**src/rtl/paquetizador_n_w.sv**
```systemverilog
`default_nettype none
// ============================================================================
// Module      : paquetizador_n_w
// Description : Packs LANES narrow beats into one wide word, with gap
//               tolerance, backpressure and partial-word flush.
// Revision    : 1.0 - initial release
// ============================================================================
module paquetizador_n_w #(
  parameter int IN_W      = 8,
  parameter int LANES     = 4,
  parameter int MSB_FIRST = 1
) (
  input  logic                         clk_4f,
  input  logic                         reset,
  input  logic [IN_W-1:0]              data_in,
  input  logic                         valid_in,
  output logic                         ready_in,
  input  logic                         flush_in,
  output logic [IN_W*LANES-1:0]        data_out,
  output logic                         valid_out,
  output logic [$clog2(LANES+1)-1:0]   count_out,
  input  logic                         ready_out
);

  localparam int c_out_w = IN_W * LANES;
  localparam int c_cw    = $clog2(LANES + 1);
  localparam int c_idx_w = $clog2(LANES);
  localparam logic [c_idx_w-1:0] c_last_idx = c_idx_w'(LANES - 1);

  logic [c_idx_w-1:0] r_idx;
  logic [c_out_w-1:0] r_acc;
  logic [c_out_w-1:0] r_data;
  logic [c_cw-1:0]    r_count;
  logic               r_valid;

  logic               w_slot_free;
  logic               w_last;
  logic               w_accept;
  logic               w_complete;
  logic               w_emit;
  logic [c_cw-1:0]    w_n;
  logic [c_out_w-1:0] w_merged;

  // The last lane can only be taken when the output register can accept the word.
  assign w_slot_free = !r_valid || ready_out;
  assign w_last      = (r_idx == c_last_idx);
  assign ready_in    = !w_last || w_slot_free;
  assign w_accept    = valid_in && ready_in;
  assign w_complete  = w_accept && w_last;
  assign w_n         = c_cw'(r_idx) + c_cw'(w_accept);
  assign w_emit      = w_complete || (flush_in && w_slot_free && (w_n != '0));

  always_comb begin
    w_merged = r_acc;
    if (w_accept) begin
      for (int i = 0; i < LANES; i++) begin
        if (r_idx == c_idx_w'(i)) begin
          if (MSB_FIRST != 0) begin
            w_merged[c_out_w-1-i*IN_W -: IN_W] = data_in;
          end else begin
            w_merged[i*IN_W +: IN_W] = data_in;
          end
        end
      end
    end
  end

  always_ff @(posedge clk_4f or posedge reset) begin
    if (reset) begin
      r_idx   <= '0;
      r_acc   <= '0;
      r_data  <= '0;
      r_count <= '0;
      r_valid <= 1'b0;
    end else if (w_emit) begin
      // w_n equals LANES on completion, so one load path covers both cases.
      r_data  <= w_merged;
      r_count <= w_n;
      r_valid <= 1'b1;
      r_acc   <= '0;
      r_idx   <= '0;
    end else begin
      r_valid <= r_valid && !ready_out;
      if (w_accept) begin
        r_acc <= w_merged;
        r_idx <= r_idx + c_idx_w'(1);
      end
    end
  end

  assign data_out  = r_data;
  assign count_out = r_count;
  assign valid_out = r_valid;

endmodule
`default_nettype wire

```
**config.mk**
```make
export PLATFORM = ihp-sg13g2
export DESIGN_NAME = paquetizador_n_w
export DESIGN_NICKNAME = d
export VERILOG_FILES = /design/src/rtl/paquetizador_n_w.sv
export SDC_FILE = /design/constraint.sdc
export NUM_CORES = 1
export LEC_CHECK = 0
export BUFFER_PORTS_ARGS = -buffer_cell sg13g2_buf_4
export CORE_MARGIN = 20
export CORE_UTILIZATION = 45
export CTS_CLUSTER_SIZE = 6
export DETAILED_ROUTE_END_ITERATION = 6
export GPL_TIMING_DRIVEN = 0
export PLACE_DENSITY = 0.67
export SLEW_MARGIN = 10
export SYNTH_ARGS = -nofsm -noshare
export SYNTH_HDL_FRONTEND = slang
export SYNTH_SLANG_ARGS = --single-unit
```
**constraint.sdc**
```tcl
create_clock -name clk_4f -period 2 [get_ports clk_4f]
set_input_delay 0 -clock clk_4f [delete_from_list [all_inputs] [get_ports clk_4f]]
set_output_delay 0 -clock clk_4f [all_outputs]
set_load 0.05 [all_outputs]
```
After elaboration in Yosys (flattened, before gate mapping)
Index checks and enable logic that the tools add are counted.

Flip-flop bits (word level): 70. Word-level logic and storage cells: 34.

Add/sub/neg operators: 2. Equal/unequal tests: 3. Multiplexer cells: 10. Reductions and logical operators: 14.

Operator list (number): 32-bit 2-to-1 mux (3); 8-bit 2-to-1 mux (4); 1-bit logical AND (5); 2-bit == test (second input constant) (2); 2-bit 2-to-1 mux (2); 2-bit by 1-bit adder with 3-bit output (1); 1-bit logical NOT (3); 1-bit logical OR (3); 3-bit nonzero test (1); 2-bit by 1-bit adder with 2-bit output (second input constant) (1); 2-bit by 1-bit == test with 1-bit output (second input constant) (1); 2-bit logical NOT (1); 2-bit nonzero test (1); 1-bit 2-to-1 mux (1).

Longest topological paths before layout
Gate-level depths: netlist of the first run.

Depth after elaboration: 9. Depth in mapped cells: 7. Mapped depth without buffers: 4.

Worst setup path after synthesis of the first run
No wires, ideal clock.

Path type: register to register. Start point: register r_valid (netlist: valid_out). End point: register r_data[0] (netlist: data_out[0]). Setup time: 0.122 ns. Data arrival time: 1.006 ns. Required time: 1.878 ns. Setup slack: 0.872 ns. Cell stages (with the launch flop): 6. Period minus slack after synthesis: 1.128 ns. Cells stage by stage: dfrbpq_1 > nand2b_1 > nand3_1 > buf_2 > mux2_1 > mux2_1.

Word-level cells in the longest chain between the ends: 8. Elaborated cells between the ends (all ways): 11. Classes of those cells: 1 x add/sub; 1 x mux; 9 x reduce/logical.

Ends and longest elaborated chain: from (decl) (line 34) `logic r_valid;`; from (signal assigned) (line 83) `r_valid <= r_valid && !ready_out;`; 1-bit logical NOT * (line 45) `assign w_slot_free = !r_valid || ready_out;`; 1-bit logical OR * (line 45); 1-bit logical OR (line 47) `assign ready_in = !w_last || w_slot_free;`; 1-bit logical AND (line 48) `assign w_accept = valid_in && ready_in;`; 2-bit by 1-bit adder with 3-bit output (line 50) `assign w_n = c_cw'(r_idx) + c_cw'(w_accept);`; 3-bit nonzero test (line 51) `assign w_emit = w_complete || (flush_in && w_slot_free && (w_n != '0));`; 1-bit logical AND (line 51); 1-bit logical OR (line 51); to (signal assigned) (line 77) `r_data <= w_merged;`; to (decl) (line 32) `logic [c_out_w-1:0] r_data;`.

Mark *: on every way between the ends. The rest lies on a longest branch, timed or not. A chain may end at the register's enable or synchronous reset.

Worst setup path in the final report of the first run
Start point: register r_idx[1]. End point: register r_data[16] (netlist: data_out[16]).

Word-level cells in the longest chain between the ends: 8. Elaborated cells between the ends (all ways): 12. Classes of those cells: 1 x add/sub; 2 x eq/ne; 2 x mux; 7 x reduce/logical.

Ends and longest elaborated chain: from (decl) (line 30) `logic [c_idx_w-1:0] r_idx;`; from (signal assigned) (line 86) `r_idx <= r_idx + c_idx_w'(1);`; 2-bit == test (line 46) `assign w_last = (r_idx == c_last_idx);`; 1-bit logical NOT (line 47); 1-bit logical OR (line 47); 1-bit logical AND (line 48); 2-bit by 1-bit adder with 3-bit output (line 50); 3-bit nonzero test (line 51); 1-bit logical AND (line 51); 1-bit logical OR (line 51).

Several ways; a longest one is shown, not always the timed one.

==> impl_metrics.env, run 1 <==
export IMPL_p_leak_nw=370.6
export IMPL_crit_start="r_idx[1]$_DFFE_PP0P_"
export IMPL_avgSynthCellArea_um2=20.17
export IMPL_via_count=2465
export IMPL_synth_distinct_cells=25
export IMPL_die_h_um=153.8
export IMPL_grt_max_degree=17
export IMPL_crit_end="data_out[16]$_DFFE_PP0P_"
export IMPL_hold_viol_final=0
export IMPL_crit_fanout=8
export IMPL_io_buffers=49
export IMPL_cts_max_path_buffers=2
export IMPL_wl_metal4_um=246
export IMPL_metal2Wirelength_um=6075
export IMPL_post_synth_top_count_cell="dfrbpq_1"
export IMPL_layout_drive_gt1_share=0.2065
export IMPL_postCtsSetupBuffers=0
export IMPL_startpoint_type="flip-flop"
export IMPL_p_clk_frac=0.182
export IMPL_synth_common_cells="70 x dfrbpq_1, 48 x mux2_1, 37 x o21ai_1, 29 x nand2_1, 28 x nand3_1"
export IMPL_r2r_end="data_out[16]$_DFFE_PP0P_"
export IMPL_core_area_um2=12420
export IMPL_cts_tree="built"
export IMPL_syn_area_um2=5828
export IMPL_fin_setup_tns_ps=0
export IMPL_cts_buffers_inserted=17
export IMPL_post_route_min_period_ps=1582
export IMPL_grt_usage=0.06775
export IMPL_swShare=0.2801
export IMPL_arrival_ps=1800
export IMPL_period_share=0.7911
export IMPL_wl_um=11480
export IMPL_endpoint_kind="flip-flop"
export IMPL_finalNetCount=407
export IMPL_run_status="finished with violations"
export IMPL_dr_pass1_iters=4
export IMPL_grt_pass1_vias=2613
export IMPL_cts_sinks=70
export IMPL_max_cap_violations=0
export IMPL_fin_skew_ps=5.575
export IMPL_hold_path_class="in2reg"
export IMPL_p_int_mw=3.958
export IMPL_fill_cells=641
export IMPL_hpwl_um=8717
export IMPL_rows=29
export IMPL_setup_viol_count_final=0
export IMPL_finalPower_mw=5.498
export IMPL_seq_area_um2=3429
export IMPL_grt_first_pass_wirelength_um=17640
export IMPL_first_iter_violations=135
export IMPL_violations="max-fanout violations"
export IMPL_postCtsResizedCells=0
export IMPL_worst_pin_slew_ps=334.0
export IMPL_synth_nets=302
export IMPL_peakVddDrop_uv=11680
export IMPL_ant_nets=0
export IMPL_yosys_warnings=1
export IMPL_antenna_cells=0
export IMPL_synth_ff_type="dfrbpq_1"
export IMPL_p_sw_mw=1.540
export IMPL_wl_metal3_um=5139
export IMPL_comb_power_share=0.326
export IMPL_slew_violations=0
export IMPL_routedWlPerCell_um=28.56
export IMPL_timing_rr_start="r_idx[1]$_DFFE_PP0P_"
export IMPL_syn2layout_area_growth_pct=25.87
export IMPL_synth_top_cell_area_share=0.5884
export IMPL_die_x_um=153.8
export IMPL_synthCells=289
export IMPL_n_tap_cell=0
export IMPL_gr_total_overflow=0
export IMPL_place_congestion=0.4800
export IMPL_ios=50
export IMPL_viasPerCell=6.132
export IMPL_top_layer_used="Metal5"
export IMPL_synth_area_top_cells="dfrbpq_1 59%, mux2_1 15%, o21ai_1 5.8%"
export IMPL_yosysSeqAreaShare=0.5884
export IMPL_worstPathRequired_ps=2210
export IMPL_maxSlewHeadroom=0.8668
export IMPL_seq_power_share=0.492
export IMPL_antenna_found_initial=0
export IMPL_power_density_nw_per_um2=749.5
export IMPL_route_detailed_drc=0
export IMPL_rsz0062_at_grt="no"
export IMPL_critPathKind="reg2reg"
export IMPL_cts_htree_levels=4
export IMPL_clock_latency_ps=330
export IMPL_start_util=0.4693
export IMPL_drv_fanout=1
export IMPL_cts_root_buffer="buf_4"
export IMPL_ys_seq_elements=70
export IMPL_clkTransAtPathRegs_ps=30
export IMPL_r2r_cells=9
export IMPL_multi_input_area_um2=2119
export IMPL_synth_top_area_cell="dfrbpq_1"
export IMPL_ff2ff_setup_slack_ps=420
export IMPL_fmax_ghz=0.6320
export IMPL_dieArea_um2=23650
==> cell usage in the layout (no fill, tap or decap) <==
master	synthesis	final
a21o_1	1	1
a21oi_1	13	13
a21oi_2	1	1
a221oi_1	1	1
a22oi_1	1	1
and2_1	4	4
and3_1	1	1
buf_1	5	33
buf_2	8	8
buf_4	4	54
buf_8	2	18
dfrbpq_1	70	70
dlygate4sd3_1	0	9
inv_1	12	22
mux2_1	48	48
nand2_1	29	29
nand2b_1	3	3
nand3_1	28	28
nand3b_1	2	2
nor2_1	5	5
nor2_2	1	1
nor2b_1	9	9
nor3_2	1	1
o21ai_1	37	37
or2_1	2	2
or3_1	1	1
==> per-layer routing <==
metal,vias to the layer above,GRT usage
Metal1,1275,-
Metal2,1151,0.1669
Metal3,36,0.1106
Metal4,3,0
Metal5,-,0
==> cell families after synthesis <==
kind of cell,share of synthesized area
AO/OA/AOI/OAI,0.08686
buffers and inverters,0.04795
flip-flops,0.5884
multiplexers,0.1494
AND/OR/NAND/NOR,0.1273
==> flip-flops by register name (all words and copies together) (netlist names) <==
name	flops
count_out	3
data_out	32
r_acc	32
r_idx	2
valid_out	1
==> power groups by stage <==
stage               Clock [mW]  Combinational (mW)  Sequential [mW]
floorplan                    0               0.768             3.14
global placement             0                1.73             2.72
detailed placement           0                1.80             2.73
CTS                       1.02                1.82             2.71
global route              1.08                1.92             2.74
finish                    1.00                1.79             2.70
==> final cells by class <==
| type | count | share of cell area |
|---|---|---|
| inverters | 12 | 0.008904 |
| clock buffers | 17 | 0.05343 |
| multi-input cells | 188 | 0.2889 |
| clock inverters | 10 | 0.007420 |
| plain buffers | 19 | 0.02919 |
| flip-flops and latches | 70 | 0.4675 |
| repair buffers | 86 | 0.1447 |
==> timing repair <==
| item | 4_1_cts | 5_1_grt |
|---|---|---|
| hold endpoints to repair | 37 | 0 |
| hold buffers | 9 | 0 |
| setup endpoints to repair | 0 | 0 |
==> how the worst min path moves through the flow <==
stage                     startpoint                       end  slack, ps  cells past startpoint
after CTS                  ready_out  count_out[0]$_DFFE_PP0P_        0.3                      3
after detailed placement  data_in[2]     r_acc[18]$_DFFE_PP0P_        200                      3
final                      ready_out  count_out[0]$_DFFE_PP0P_         10                      3
after global routing       ready_out  count_out[0]$_DFFE_PP0P_          7                      3
after global placement    data_in[2]     r_acc[10]$_DFFE_PP0P_        200                      3
after floorplan           data_in[2]     r_acc[10]$_DFFE_PP0P_        100                      2
==> per-stage QoR <==
| stage | std cells | hold slack [ps] | setup slack [ps] | utilization | cell area, um^2 |
|---|---|---|---|---|---|
| 6_report | 402 | 14.61 | 417.8 | 0.5907 | 7336 |
| 3_3_place_gp | 338 | 196.6 | 31.09 | 0.5266 | 6539 |
| 2_1_floorplan | 289 | 98.83 | 571.1 | - | 5828 |
| 3_5_place_dp | 366 | 199.9 | 449.0 | 0.5430 | 6742 |
| 5_1_grt | 402 | 7.079 | 286.2 | 0.5907 | 7336 |
| 4_1_cts | 402 | 0.2869 | 439.6 | 0.5907 | 7336 |
==> critical path: stages (launching register included) <==
cell and delay (ps):
dfrbpq_1 220, buf_4 120, buf_1 150, nand3b_1 110, buf_2 90, buf_1 160
buf_1 160, buf_1 220, o21ai_1 100, mux2_1 120
No activity file was read; power rests on OpenSTA's default activity.
==> run 2, diff against run 1 <==
clock period = 1.5 ns   (was 2 ns; I/O delays follow)
==> impl_metrics.env, run 2 (same netlist as run 1, synthesis figures left out) <==
export IMPL_slew_violations=0
export IMPL_via_count=2498
export IMPL_clkTransAtPathRegs_ps=30
export IMPL_power_density_nw_per_um2=999.2
export IMPL_hold_path_class="in2reg"
export IMPL_swShare=0.2802
export IMPL_final_cell_mix="70 x dfrbpq_1, 55 x buf_4, 48 x mux2_1"
export IMPL_seq_power_share=0.490
export IMPL_route_detailed_drc=0
export IMPL_gr_total_overflow=0
export IMPL_routedWlPerCell_um=28.60
export IMPL_worst_pin_slew_ps=333.3
export IMPL_hpwl_um=8717
export IMPL_p_clk_frac=0.182
export IMPL_r2r_end="r_idx[1]$_DFFE_PP0P_"
export IMPL_crit_end="r_idx[1]$_DFFE_PP0P_"
export IMPL_worstPathRequired_ps=1710
export IMPL_layout_commonest_cell="dfrbpq_1"
export IMPL_cp_cell_sequence="buf_4 -> buf_2 -> o21ai_1 -> a221oi_1 -> buf_2 -> buf_1 -> nand2b_1 -> o21ai_1"
export IMPL_viasPerCell=6.199
export IMPL_p_int_mw=5.293
export IMPL_grt_first_pass_wirelength_um=17630
export IMPL_fin_skew_ps=5.894
export IMPL_rows=29
export IMPL_setup_slack_ps=131.1
export IMPL_finalNetCount=408
export IMPL_start_util=0.4693
export IMPL_pre_cts_slack_ps=-51.03
export IMPL_cp_depth=8
export IMPL_layout_drive_gt1_share=0.2208
export IMPL_metal2Wirelength_um=6084
export IMPL_cts_max_path_buffers=2
export IMPL_dr_pass1_iters=4
export IMPL_run_status="finished with violations"
export IMPL_antenna_found_initial=0
export IMPL_dp_cells=366
export IMPL_stdcell_area_um2=7359
export IMPL_arrival_ps=1580
export IMPL_crit_fanout=8
export IMPL_comb_power_share=0.328
export IMPL_first_iter_violations=146
export IMPL_drv_fanout=1
export IMPL_cts_sinks=70
export IMPL_timing_rr_start="r_idx[1]$_DFFE_PP0P_"
export IMPL_critPathTopFamily="buffers and inverters"
export IMPL_clock_latency_ps=330
export IMPL_postPlaceCellArea_um2=6742
export IMPL_crit_slowest_cell="dfrbpq_1"
export IMPL_hold_path_depth=3
export IMPL_max_cap_violations=0
export IMPL_core_area_um2=12420
export IMPL_cts_htree_levels=4
export IMPL_grt_pass1_vias=2615
export IMPL_p_sw_mw=2.060
export IMPL_wl_metal3_um=5197
export IMPL_top_layer_used="Metal4"
export IMPL_r2r_cells=8
export IMPL_grt_max_degree=17
export IMPL_antenna_cells=0
export IMPL_post_route_min_period_ps=1369
export IMPL_startpoint_type="flip-flop"
export IMPL_p_leak_nw=370.5
export IMPL_cts_tree="built"
export IMPL_period_share=0.9126
export IMPL_finalNonFillerCells=403
export IMPL_io_buffers=49
export IMPL_dieArea_um2=23650
export IMPL_die_x_um=153.8
export IMPL_ios=50
export IMPL_ant_nets=0
export IMPL_maxSlewHeadroom=0.8671
export IMPL_finalPower_mw=7.354
export IMPL_n_tap_cell=0
export IMPL_die_h_um=153.8
export IMPL_crit_start="r_idx[1]$_DFFE_PP0P_"
export IMPL_peakVddDrop_uv=8112
export IMPL_critPathBufInv=4
export IMPL_slowest_delay_ps=220
export IMPL_syn2layout_area_growth_pct=26.28
export IMPL_place_congestion=0.4800
export IMPL_holdWs_ps=15.45
export IMPL_violations="max-fanout violations"
export IMPL_critPathKind="reg2reg"
export IMPL_ff2ff_setup_slack_ps=130
export IMPL_hold_viol_final=0
export IMPL_rsz0062_at_grt="no"
export IMPL_cts_buffers_inserted=17
export IMPL_grt_usage=0.06771
export IMPL_endpoint_kind="flip-flop"
export IMPL_fmax_ghz=0.7305
export IMPL_setup_viol_count_final=0
export IMPL_cts_root_buffer="buf_4"
export IMPL_wl_metal4_um=244
export IMPL_wl_um=11530
## run 2: worst min-delay path by stage
stage	start	end	slack [ps]
2_1_floorplan	data_in[2]	r_acc[10]$_DFFE_PP0P_	100
3_3_place_gp	data_in[2]	r_acc[10]$_DFFE_PP0P_	200
3_5_place_dp	data_in[2]	r_acc[18]$_DFFE_PP0P_	200
4_1_cts	ready_out	count_out[0]$_DFFE_PP0P_	0.3
5_1_grt	ready_out	count_out[0]$_DFFE_PP0P_	7
6_report	ready_out	count_out[0]$_DFFE_PP0P_	20
## run 2: power groups by stage
stage | clock (mW) | sequential (mW) | combinational [mW]
finish | 1.34 | 3.61 | 2.41
global route | 1.43 | 3.65 | 2.57
CTS | 1.36 | 3.61 | 2.43
detailed placement | 0 | 3.64 | 2.40
global placement | 0 | 3.63 | 2.30
floorplan | 0 | 4.19 | 1.02
## run 2: repair_timing
| item | CTS | global route |
|---|---|---|
| resized for setup | 1 | 6 |
| hold buffers | 9 | 0 |
| endpoints found under the hold margin | 37 | 0 |
| setup buffers | 1 | 0 |
| pin swaps | 1 | 0 |
| endpoints found under the setup margin | 17 | 19 |
## run 2: layout make-up
| cell class | count | area [um^2] |
|---|---|---|
| Fill cell | 634 | 5059 |
| Buffer | 19 | 214.1 |
| Multi-Input combinational cell | 188 | 2119 |
| Clock inverter | 10 | 54.43 |
| Timing Repair Buffer | 87 | 1085 |
| Sequential cell | 70 | 3429 |
| Inverter | 12 | 65.32 |
| Clock buffer | 17 | 391.9 |
## run 2: routing by layer
metal	GRT usage	up-vias
Metal5	0	-
Metal3	0.1106	45
Metal1	-	1276
Metal4	0	0
Metal2	0.1667	1177
## run 2: per-stage QoR
step	TNS [ps]	util
after floorplan	0	-
after global placement	-31470	0.5266
after detailed placement	-320.9	0.5430
after CTS	0	0.5915
after global routing	0	0.5926
final	0	0.5926
## run 2: worst min-delay path, stage by stage
cell and delay (ps):
buf_4 70, nand2b_1 150, a21oi_1 90
